[src/rtl/simmem_pkg.sv]
// Shared types and constants for the simulated-memory response path.
//   DelayW      : width of a release delay in cycles
//   delay_t     : delay field type
//   DefCapacity : default number of tracked internal IDs
package simmem_pkg;

  localparam int unsigned DelayW      = 8;
  localparam int unsigned DefCapacity = 16;

  typedef logic [DelayW-1:0] delay_t;

endpackage : simmem_pkg

[src/rtl/simmem_delay_slot.sv]
// One release-timer entry: holds valid/count, arms, counts down, retires.
//   clk_i, rst_i  : clock, synchronous active-high reset
//   arm_i         : load delay_i and mark valid (wins over retire_i)
//   delay_i       : cycles to wait before release
//   retire_i      : clear the entry
//   valid_o       : entry is armed
//   release_en_o  : entry is armed and its count has expired
module simmem_delay_slot
  import simmem_pkg::*;
#(
  parameter int unsigned DelayWidth = DelayW
) (
  input  logic                  clk_i,
  input  logic                  rst_i,
  input  logic                  arm_i,
  input  logic [DelayWidth-1:0] delay_i,
  input  logic                  retire_i,
  output logic                  valid_o,
  output logic                  release_en_o
);

  logic                  valid_q;
  logic [DelayWidth-1:0] cnt_q;

  // Arm has priority over retire; the count saturates at zero.
  always_ff @(posedge clk_i) begin
    if (rst_i) begin
      valid_q <= 1'b0;
      cnt_q   <= '0;
    end else if (arm_i) begin
      valid_q <= 1'b1;
      cnt_q   <= delay_i;
    end else begin
      if (retire_i) begin
        valid_q <= 1'b0;
      end
      if (valid_q && (cnt_q != '0)) begin
        cnt_q <= cnt_q - DelayWidth'(1);
      end
    end
  end

  assign valid_o      = valid_q;
  assign release_en_o = valid_q && (cnt_q == '0);

endmodule : simmem_delay_slot

[src/rtl/simmem_delay_releaser.sv]
// Per-internal-ID release timer feeding the response bank's release enables.
//   clk_i, rst_i            : clock, synchronous active-high reset
//   in_iid_i/in_delay_i     : entry to arm and its delay
//   in_valid_i/in_ready_o   : arm handshake (ready is combinational)
//   release_en_o            : multi-hot release enable to the bank
//   released_addr_onehot_i  : retire strobe from the bank
//   occupancy_o             : registered count of armed entries
module simmem_delay_releaser
  import simmem_pkg::*;
#(
  parameter int unsigned Capacity   = DefCapacity,
  parameter int unsigned IidWidth   = $clog2(Capacity),
  parameter int unsigned DelayWidth = DelayW
) (
  input  logic                  clk_i,
  input  logic                  rst_i,
  input  logic [IidWidth-1:0]   in_iid_i,
  input  logic [DelayWidth-1:0] in_delay_i,
  input  logic                  in_valid_i,
  output logic                  in_ready_o,
  output logic [Capacity-1:0]   release_en_o,
  input  logic [Capacity-1:0]   released_addr_onehot_i,
  output logic [IidWidth:0]     occupancy_o
);

  localparam int unsigned OccW = IidWidth + 1;

  logic [Capacity-1:0] valid;
  logic [Capacity-1:0] arm;
  logic [Capacity-1:0] valid_next;
  logic                sel_valid;
  logic                sel_retire;
  logic [OccW-1:0]     occ_d;
  logic [OccW-1:0]     occ_q;

  // Select the addressed entry's state; out-of-range ids select nothing.
  always_comb begin
    sel_valid  = 1'b0;
    sel_retire = 1'b0;
    for (int unsigned i = 0; i < Capacity; i++) begin
      if (32'(in_iid_i) == i) begin
        sel_valid  = valid[i];
        sel_retire = released_addr_onehot_i[i];
      end
    end
  end

  // An armed entry is never overwritten unless it retires this cycle.
  assign in_ready_o = !rst_i && (!sel_valid || sel_retire);

  // Decode the accepted arm to a per-slot strobe.
  always_comb begin
    arm = '0;
    for (int unsigned i = 0; i < Capacity; i++) begin
      arm[i] = in_valid_i && in_ready_o && (32'(in_iid_i) == i);
    end
  end

  for (genvar g = 0; g < Capacity; g++) begin : g_slot
    simmem_delay_slot #(
      .DelayWidth (DelayWidth)
    ) u_slot (
      .clk_i        (clk_i),
      .rst_i        (rst_i),
      .arm_i        (arm[g]),
      .delay_i      (in_delay_i),
      .retire_i     (released_addr_onehot_i[g]),
      .valid_o      (valid[g]),
      .release_en_o (release_en_o[g])
    );
  end

  // Popcount of the slots' next valid state so occupancy moves with valid_q.
  always_comb begin
    occ_d = '0;
    for (int unsigned i = 0; i < Capacity; i++) begin
      valid_next[i] = arm[i] || (valid[i] && !released_addr_onehot_i[i]);
      occ_d         = occ_d + OccW'(valid_next[i]);
    end
  end

  always_ff @(posedge clk_i) begin
    if (rst_i) begin
      occ_q <= '0;
    end else begin
      occ_q <= occ_d;
    end
  end

  assign occupancy_o = occ_q;

  a_retire_onehot0 : assert property (@(posedge clk_i) disable iff (rst_i)
    $onehot0(released_addr_onehot_i));

  a_iid_in_range : assert property (@(posedge clk_i) disable iff (rst_i)
    in_valid_i |-> (32'(in_iid_i) < Capacity));

  a_release_subset : assert property (@(posedge clk_i)
    (release_en_o & ~valid) == '0);

  a_retire_valid : assert property (@(posedge clk_i) disable iff (rst_i)
    (released_addr_onehot_i & ~valid) == '0);

endmodule : simmem_delay_releaser
[config.mk]
export PLATFORM = asap7
export DESIGN_NAME = simmem_delay_releaser
export DESIGN_NICKNAME = d
export VERILOG_FILES = /design/src/rtl/simmem_pkg.sv /design/src/rtl/simmem_delay_slot.sv /design/src/rtl/simmem_delay_releaser.sv
export SDC_FILE = /design/constraint.sdc
export NUM_CORES = 1
export LEC_CHECK = 0
export ABC_CLOCK_PERIOD_IN_PS = 1120
export BUFFER_PORTS_ARGS = -buffer_cell BUFx2_ASAP7_75t_R
export CORE_MARGIN = 2
export CORE_UTILIZATION = 50
export CORNER = BC
export DETAILED_ROUTE_END_ITERATION = 7
export PLACE_DENSITY = 0.69
export SLEW_MARGIN = 40
export SYNTH_ARGS = -nofsm -noshare
export SYNTH_HDL_FRONTEND = slang
export SYNTH_SLANG_ARGS = --single-unit
[constraint.sdc]
# times in ps, capacitances in fF
create_clock -name clk_i -period 1120 [get_ports clk_i]
set_clock_uncertainty 5 [all_clocks]
set_input_delay 168 -clock clk_i [delete_from_list [all_inputs] [get_ports clk_i]]
set_output_delay 168 -clock clk_i [all_outputs]
set_load 3 [all_outputs]
-- Word level (Yosys, flattened, before mapping)
Cells that the tools add are included.
- $add $sub $neg: 31
- multiply operators: 0
- div/mod/pow operators: 0
- $lt $le $gt $ge: 0
- eq/ne operators: 15
- shift-type cells: 0
- multiplexer cells: 96
- bitwise logic cells: 0
- reductions and logical operators: 166
- operators by type and width (kind ; number):
    2-to-1 mux 8 bit ; 32
    logical NOT 8 bit ; 16
    nonzero test 8 bit ; 16
    subtractor 8 x 1 -> 8 bit (second input constant) ; 16
    logical AND 1 bit ; 66
    2-to-1 mux 1 bit ; 64
    nonzero test 2 bit ; 32
    adder 5 x 1 -> 5 bit ; 11
    == test 4 bit (second input constant) ; 8
    logical NOT 1 bit ; 18
    logical OR 1 bit ; 17
    == test 4 x 3 -> 1 bit (second input constant) ; 4
    == test 4 x 2 -> 1 bit (second input constant) ; 2
    adder 4 x 1 -> 5 bit ; 1
    adder 3 x 1 -> 4 bit ; 1
    == test 4 x 1 -> 1 bit (second input constant) ; 1
    logical NOT 4 bit ; 1
    adder 2 x 1 -> 3 bit ; 1
    adder 1 x 1 -> 2 bit ; 1
- register bits after elaboration: 149
- latch bits: 0
- RAM bits: 0
- memory bits (read-only): 0
- input port bits: 31
- output and inout port bits: 22
- word-level logic and storage cells: 341
- memories: 0

-- Longest topological paths before layout
- depth in word-level cells: 38
- mapped depth: 22
- mapped depth without buffers: 20

-- By module
Synthesis repeated with hierarchy kept, for this count alone.
- cells, all modules: 1125
- area total of the unflattened synthesis: 141.674 µm²
- by module, submodules not included (module ; times used ; cells each ; area an instance (µm²) ; seq. area each (µm²)):
    simmem_delay_slot ; 16 ; 60 ; 7.800 ; 2.624
    simmem_delay_releaser ; 1 ; 165 ; 16.869 ; 1.458

-- Least setup slack after synthesis
OpenSTA, ideal clock, no wires.
- kind: in2reg
- from: in in_iid_i[3]
- to: reg occ_q[3], in the netlist occupancy_o[3]
- arrival: 658.0 ps
- setup slack: 441.9 ps
- cell stages on the path: 22
- cell sequence: BUFx6f > INVx2 > AND3x1 > AO32x1 > AO21x1 > OA31x2 > OA211x2 > BUFx2 > NAND2x2 > NAND2x1 > FAx1 > INVx1 > FAx1 > INVx1 > FAx1 > INVx1 > FAx1 > NOR2x1 > FAx1 > FAx1 > XNOR2x2 > AND2x2
- longest elaborated chain between the ends: 38
- elaborated cells between the ends (all ways): 99
- those cells by class: 15 x add/sub; 15 x eq/ne; 32 x mux; 37 x reduce/logical
- RTL lines (what ; RTL line ; text):
    from (decl) ; simmem_delay_releaser.sv:17 ; input logic [IidWidth-1:0] in_iid_i,
    logical NOT 4 bit ; simmem_delay_releaser.sv:41, simmem_delay_releaser.sv:55 ;
    2-to-1 mux 1 bit (16 in a row) ; simmem_delay_releaser.sv:41 ; if (32'(in_iid_i) == i) begin
    logical NOT 1 bit ; simmem_delay_releaser.sv:49 ; assign in_ready_o = !rst_i && (!sel_valid || sel_retire);
    logical OR 1 bit ; simmem_delay_releaser.sv:49 ;
    logical AND 1 bit ; simmem_delay_releaser.sv:49 ;
    logical AND 1 bit (2 in a row) ; simmem_delay_releaser.sv:55 ; arm[i] = in_valid_i && in_ready_o && (32'(in_iid_i) == i);
    logical OR 1 bit ; simmem_delay_releaser.sv:77 ; valid_next[i] = arm[i] || (valid[i] && !released_addr_onehot_i[i]);
    adder 1 x 1 -> 2 bit ; simmem_delay_releaser.sv:78 ; occ_d = occ_d + OccW'(valid_next[i]);
    adder 2 x 1 -> 3 bit ; simmem_delay_releaser.sv:78 ;
    adder 3 x 1 -> 4 bit ; simmem_delay_releaser.sv:78 ;
    adder 4 x 1 -> 5 bit ; simmem_delay_releaser.sv:78 ;
    adder 5 x 1 -> 5 bit (10 in a row) ; simmem_delay_releaser.sv:78 ;
    adder 5 x 1 -> 5 bit * ; simmem_delay_releaser.sv:78 ;
    to (signal assigned) ; simmem_delay_releaser.sv:84 ; occ_q <= '0;
    to (signal assigned) ; simmem_delay_releaser.sv:86 ; occ_q <= occ_d;
    to (decl) ; simmem_delay_releaser.sv:34 ; logic [OccW-1:0] occ_q;
Every way passes the cells marked *; elsewhere a longest branch is shown, timed or not.
A chain may end at the register's enable or synchronous reset.

-- Worst setup path after layout
- from: in in_iid_i[0]
- to: reg occ_q[3], in the netlist occupancy_o[3]
Same word-level chain as after synthesis.

==> impl_results.html <==
<table>
<tr><th>Metric</th><th>Value</th></tr>
<tr><th colspan="2">Worst hold path</th></tr>
<tr><td>Worst hold path cell count</td><td>2</td></tr>
<tr><td>Class of the tightest hold or removal check</td><td>reg2reg</td></tr>
<tr><th colspan="2">Final layout</th></tr>
<tr><td>Fill cell total of the finished layout</td><td>1,359</td></tr>
<tr><td>Fraction of layout cells with a size suffix above 1</td><td>41.79%</td></tr>
<tr><td>Layout-stage area growth over the synthesis result</td><td>5.344%</td></tr>
<tr><td>Final Cell Area</td><td>142.0 um^2</td></tr>
<tr><td>Number of diodes added for antenna fixing</td><td>0</td></tr>
<tr><td># nets final</td><td>1,101</td></tr>
<tr><th colspan="2">Worst setup path</th></tr>
<tr><td>Cells traversed along the worst timing path</td><td>BUFx2 &gt; AND2x2 &gt; AND3x1 &gt; AO32x1 &gt; AO21x1 &gt; OA31x2 &gt; OA211x2 &gt; NAND2x2 &gt; NAND2x1 &gt; FAx1 &gt; INVx1 &gt; FAx1 &gt; INVx1 &gt; FAx1 &gt; INVx1 &gt; FAx1 &gt; NOR2x1 &gt; FAx1 &gt; FAx1 &gt; XNOR2x2 &gt; AND2x2</td></tr>
<tr><td>Largest driver fanout on the critical path</td><td>21</td></tr>
<tr><td>Cell family with the largest share of critical-path delay</td><td>adder cells</td></tr>
<tr><td>Setup crit start kind</td><td>input pin</td></tr>
<tr><td>Critical Path Most Common Cell</td><td>FAx1_ASAP7_75t_R</td></tr>
<tr><td>Worst Setup EP</td><td>occupancy_o[3]$_SDFF_PP0_</td></tr>
<tr><td>CP Buf/Inv Count</td><td>4</td></tr>
<tr><td>Worst R2R Start</td><td>g_slot[10].u_slot.valid_o$_SDFFE_PP0P_</td></tr>
<tr><td>Data required, critical path</td><td>1166 ps</td></tr>
<tr><td>Type of the setup path with the least slack</td><td>in2reg</td></tr>
<tr><td>WP data arrival</td><td>762 ps</td></tr>
<tr><td>Critical path's largest stage delay</td><td>56 ps</td></tr>
<tr><td>Depth of the critical timing path with buffers and inverters included</td><td>21</td></tr>
<tr><td>Element type at the critical path end</td><td>flip-flop</td></tr>
<tr><td>Reg2Reg Setup Slack</td><td>531 ps</td></tr>
<tr><td>Beginning of the critical path</td><td>in_iid_i[0]</td></tr>
<tr><td>Critical-path top delay cell</td><td>FAx1_ASAP7_75t_R</td></tr>
<tr><td>End of the worst register-to-register path</td><td>occupancy_o[3]$_SDFF_PP0_</td></tr>
<tr><td>Number of cells traversed by the worst register-to-register path</td><td>20</td></tr>
<tr><th colspan="2">Timing</th></tr>
<tr><td>Final sum of negative setup slack</td><td>0 ps</td></tr>
<tr><td>Final hold violations</td><td>0</td></tr>
<tr><td>Portion of the clock cycle consumed by the worst path in the final layout</td><td>63.89%</td></tr>
<tr><td>Relative slew slack</td><td>46.16%</td></tr>
<tr><td>Slew @ Worst Pin</td><td>172.3 ps</td></tr>
<tr><td>Setup repair after global routing missed its margin</td><td>false</td></tr>
<tr><td>Time the worst path needs with I/O delays and setup</td><td>715.6 ps</td></tr>
<tr><td>Highest achievable clock rate</td><td>1.398 GHz</td></tr>
<tr><td>Count of pins over their slew limit</td><td>0</td></tr>
<tr><td>Min Hold Slack</td><td>40.95 ps</td></tr>
<tr><td>Number of setup violations in the final report</td><td>0</td></tr>
<tr><th colspan="2">GRT</th></tr>
<tr><td>Wire length of the first global-routing pass</td><td>4.200 mm</td></tr>
<tr><td>Overall routing resource usage</td><td>7.890%</td></tr>
<tr><td>Overflow left after global routing</td><td>0</td></tr>
<tr><td>Vias in the first global route</td><td>8,082</td></tr>
<tr><td>Pin count of the biggest net entering global routing</td><td>64</td></tr>
<tr><th colspan="2">Synthesis</th></tr>
<tr><td>Syn nets</td><td>1,089</td></tr>
<tr><td>Area of the mapped netlist</td><td>134.8 um^2</td></tr>
<tr><td>Sequential-to-total area share from yosys stat</td><td>32.23%</td></tr>
<tr><td>Fraction of the mapped netlist area in adder cells</td><td>1.666%</td></tr>
<tr><td>Cell with the most instances after synthesis</td><td>DFFHQNx1_ASAP7_75t_R</td></tr>
<tr><td>Share of the synthesized area in compound gates (AO/OA/AOI/OAI)</td><td>19.62%</td></tr>
<tr><td>Total number of yosys warnings</td><td>1</td></tr>
<tr><td>Synthesized area per cell</td><td>0.1287 um^2</td></tr>
<tr><td>Largest family of logic cells by synthesized area</td><td>simple AND/OR/NAND/NOR gates</td></tr>
<tr><td>Most used flip-flop cell after synthesis</td><td>DFFHQNx1_ASAP7_75t_R</td></tr>
<tr><td>Simple-Gate Fraction of Synth Area</td><td>30.35%</td></tr>
<tr><td>Share of synthesized registers carrying an async set or reset</td><td>0%</td></tr>
<tr><td>Cell type with the highest aggregate area in the netlist</td><td>DFFHQNx1_ASAP7_75t_R</td></tr>
<tr><td>List of most frequent post-synthesis cells</td><td>149 x DFFHQNx1_ASAP7_75t_R, 141 x AND2x2_ASAP7_75t_R, 95 x OA21x2_ASAP7_75t_R</td></tr>
<tr><td>Most area-consuming cells after synthesis</td><td>DFFHQNx1_ASAP7_75t_R 32%, AND2x2_ASAP7_75t_R 9.2%, OA21x2_ASAP7_75t_R 7.2%</td></tr>
<tr><td>Share of Yosys cell area claimed by the top area cell type</td><td>32.23%</td></tr>
<tr><td>Number of instances in the synthesized netlist</td><td>1,047</td></tr>
<tr><td>#FFs+latches synth</td><td>149</td></tr>
<tr><td>Synth cell types</td><td>43</td></tr>
<tr><td>XOR/XNOR share of the synthesized area</td><td>9.519%</td></tr>
<tr><th colspan="2">Floorplan</th></tr>
<tr><td>Die width</td><td>20.42 um</td></tr>
<tr><td>Row count</td><td>60</td></tr>
<tr><td>I/O pins</td><td>53</td></tr>
<tr><td>Starting density of the core</td><td>50.85%</td></tr>
<tr><td>Overall die area</td><td>416.9 um^2</td></tr>
<tr><td>Vert. Die Dim</td><td>20.42 um</td></tr>
<tr><td>Core Region</td><td>265.1 um^2</td></tr>
<tr><th colspan="2">Drt</th></tr>
<tr><td>Total DRC errors in the routed layout</td><td>0</td></tr>
<tr><td>M3 routed wirelength</td><td>1.266 mm</td></tr>
<tr><td>Total routed wire length on the M2 layer</td><td>1.108 mm</td></tr>
<tr><td>Routed length on M4</td><td>249 um</td></tr>
<tr><td>Vias after detailed routing</td><td>8,930</td></tr>
<tr><td>Drt total wl</td><td>2.705 mm</td></tr>
<tr><td>Pre-Repair DR Iteration Count</td><td>4</td></tr>
<tr><td>Post-DR wirelength/cell</td><td>2.269 um</td></tr>
<tr><td>Via-per-instance ratio</td><td>7.492</td></tr>
<tr><td>Post-route antenna net violation count</td><td>0</td></tr>
<tr><td>Number of DRC markers after the initial detailed-route iteration</td><td>175</td></tr>
<tr><th colspan="2">Placed design</th></tr>
<tr><td>Routability congestion estimate from global placement</td><td>0.5794</td></tr>
<tr><td>Placement Cell Area</td><td>136.0 um^2</td></tr>
<tr><td>Port Buf Inserts</td><td>52</td></tr>
<tr><td>Detailed placement HPWL</td><td>1.838 mm</td></tr>
<tr><th colspan="2">Clock tree</th></tr>
<tr><td>Clk sinks</td><td>149</td></tr>
<tr><td>Number of buffers inserted to repair setup after CTS</td><td>0</td></tr>
<tr><td>Maximum buffer depth of the clock tree</td><td>2</td></tr>
<tr><td>Number of levels in the clock H-tree</td><td>4</td></tr>
<tr><td>Count of instances resized after the clock tree is built</td><td>0</td></tr>
<tr><td>Clock network latency to the later pin of the worst-skew pair</td><td>63 ps</td></tr>
<tr><td>Count of hold-fix buffers inserted at cts</td><td>0</td></tr>
<tr><td>Clock tree from TritonCTS</td><td>done</td></tr>
<tr><td>Clock transition at the registers of the reported paths</td><td>13 ps</td></tr>
<tr><td>Number of clock buffers inserted by TritonCTS</td><td>17</td></tr>
<tr><td>Root Buffer</td><td>BUFx4_ASAP7_75t_R</td></tr>
<tr><th colspan="2">Power and ir drop</th></tr>
<tr><td>Static leakage</td><td>104.4 nW</td></tr>
<tr><td>Power density over the cells</td><td>3320 mW/mm^2</td></tr>
<tr><td>Worst ir drop on vdd</td><td>1116 uV</td></tr>
<tr><th colspan="2">Flow run</th></tr>
<tr><td>Number of maximum-capacitance violations</td><td>0</td></tr>
<tr><th colspan="2">Status</th></tr>
<tr><td>Status</td><td>completed</td></tr>
</table>
==> worst reg2reg max path: cells and delay by family, from the launching register on <==
family                     cells  stage delay (ps)
buffers and inverters          3               38
adders and majority gates      6              225
xor gates and xnor gates       1               24
AOI/OAI and AO/OA              2               91
DFF                            1               45
and+or+nand+nor                8              153
==> final cells by class <==
class	count	area (um^2)	share of cell area [%]
Clock inverter	6	0.5540	0.3902
Clock buffer	26	5.453	3.840
Inverter	58	2.639	1.859
Sequential cell	149	43.45	30.60
Multi-Input combinational cell	779	82.44	58.06
Timing Repair Buffer	54	3.966	2.793
Tap cell	120	3.499	2.464
==> worst min-delay path by stage <==
stage                                                  from                                 endpoint  slack (ps)
floorplan           g_slot[12].u_slot.cnt_q[7]$_SDFFE_PP0P_  g_slot[12].u_slot.cnt_q[7]$_SDFFE_PP0P_          38
global placement    g_slot[14].u_slot.cnt_q[7]$_SDFFE_PP0P_  g_slot[14].u_slot.cnt_q[7]$_SDFFE_PP0P_          40
detailed placement  g_slot[12].u_slot.cnt_q[7]$_SDFFE_PP0P_  g_slot[12].u_slot.cnt_q[7]$_SDFFE_PP0P_          40
CTS                 g_slot[14].u_slot.cnt_q[7]$_SDFFE_PP0P_  g_slot[14].u_slot.cnt_q[7]$_SDFFE_PP0P_          41
global route        g_slot[14].u_slot.cnt_q[7]$_SDFFE_PP0P_  g_slot[14].u_slot.cnt_q[7]$_SDFFE_PP0P_          42
finish              g_slot[14].u_slot.cnt_q[7]$_SDFFE_PP0P_  g_slot[14].u_slot.cnt_q[7]$_SDFFE_PP0P_          41
==> sequential cells by signal, summed over array words and instances, names as in the netlist <==
register / count
g_slot.u_slot.cnt_q: 128
g_slot.u_slot.valid_o: 16
occupancy_o: 5
==> stage by stage <==
stage	total power [mW]	worst slack (ps)	cells	util, %
2_1_floorplan	0.2484	441.9	1047	-
3_3_place_gp	0.2534	355.2	1160	51.30
3_5_place_dp	0.2536	342.2	1160	51.30
4_1_cts	0.4734	409.8	1192	53.57
5_1_grt	0.4808	380.1	1192	53.57
6_report	0.4714	404.4	1192	53.57
==> power by group <==
part           leakage [nW]  switching, mW  total, mW  internal (mW)
registers              24.6        0.00228      0.207          0.205
logic                  74.2         0.0249     0.0401         0.0152
clock network          5.62         0.0852      0.224          0.139
total                   104          0.112      0.471          0.359
==> logic make-up after synthesis <==
logic type / after synthesis
compound gates: 246
xor+xnor: 80
fa+ha+maj: 11
buf+inv: 119
flops: 149
simple gates: 442
==> cell usage in the layout (no fill, tap or decap), drive strengths merged, types with 9 or more instances in the layout <==
cell type	Yosys	final
AO21	64	64
BUF	61	80
AOI21	34	34
AND3	73	73
OA21	95	95
OR3	17	17
NOR2	89	89
OA211	10	10
XNOR2	40	40
DFFHQN	149	149
XOR2	40	40
OR4	9	9
FA	11	11
AND2	147	147
AND4	22	22
OAI21	26	26
AND5	32	32
NAND2	43	43
INV	58	64
==> routing by layer <==
| metal | track usage [%] | share of wire, % |
|---|---|---|
| M7 | 0 | 0 |
| M6 | 0 | 0 |
| M5 | 1.987 | 3.0 |
| M4 | 1.972 | 9.2 |
| M3 | 15.23 | 47 |
| M2 | 19.23 | 41 |
No activity file was read; power rests on OpenSTA's default activity.
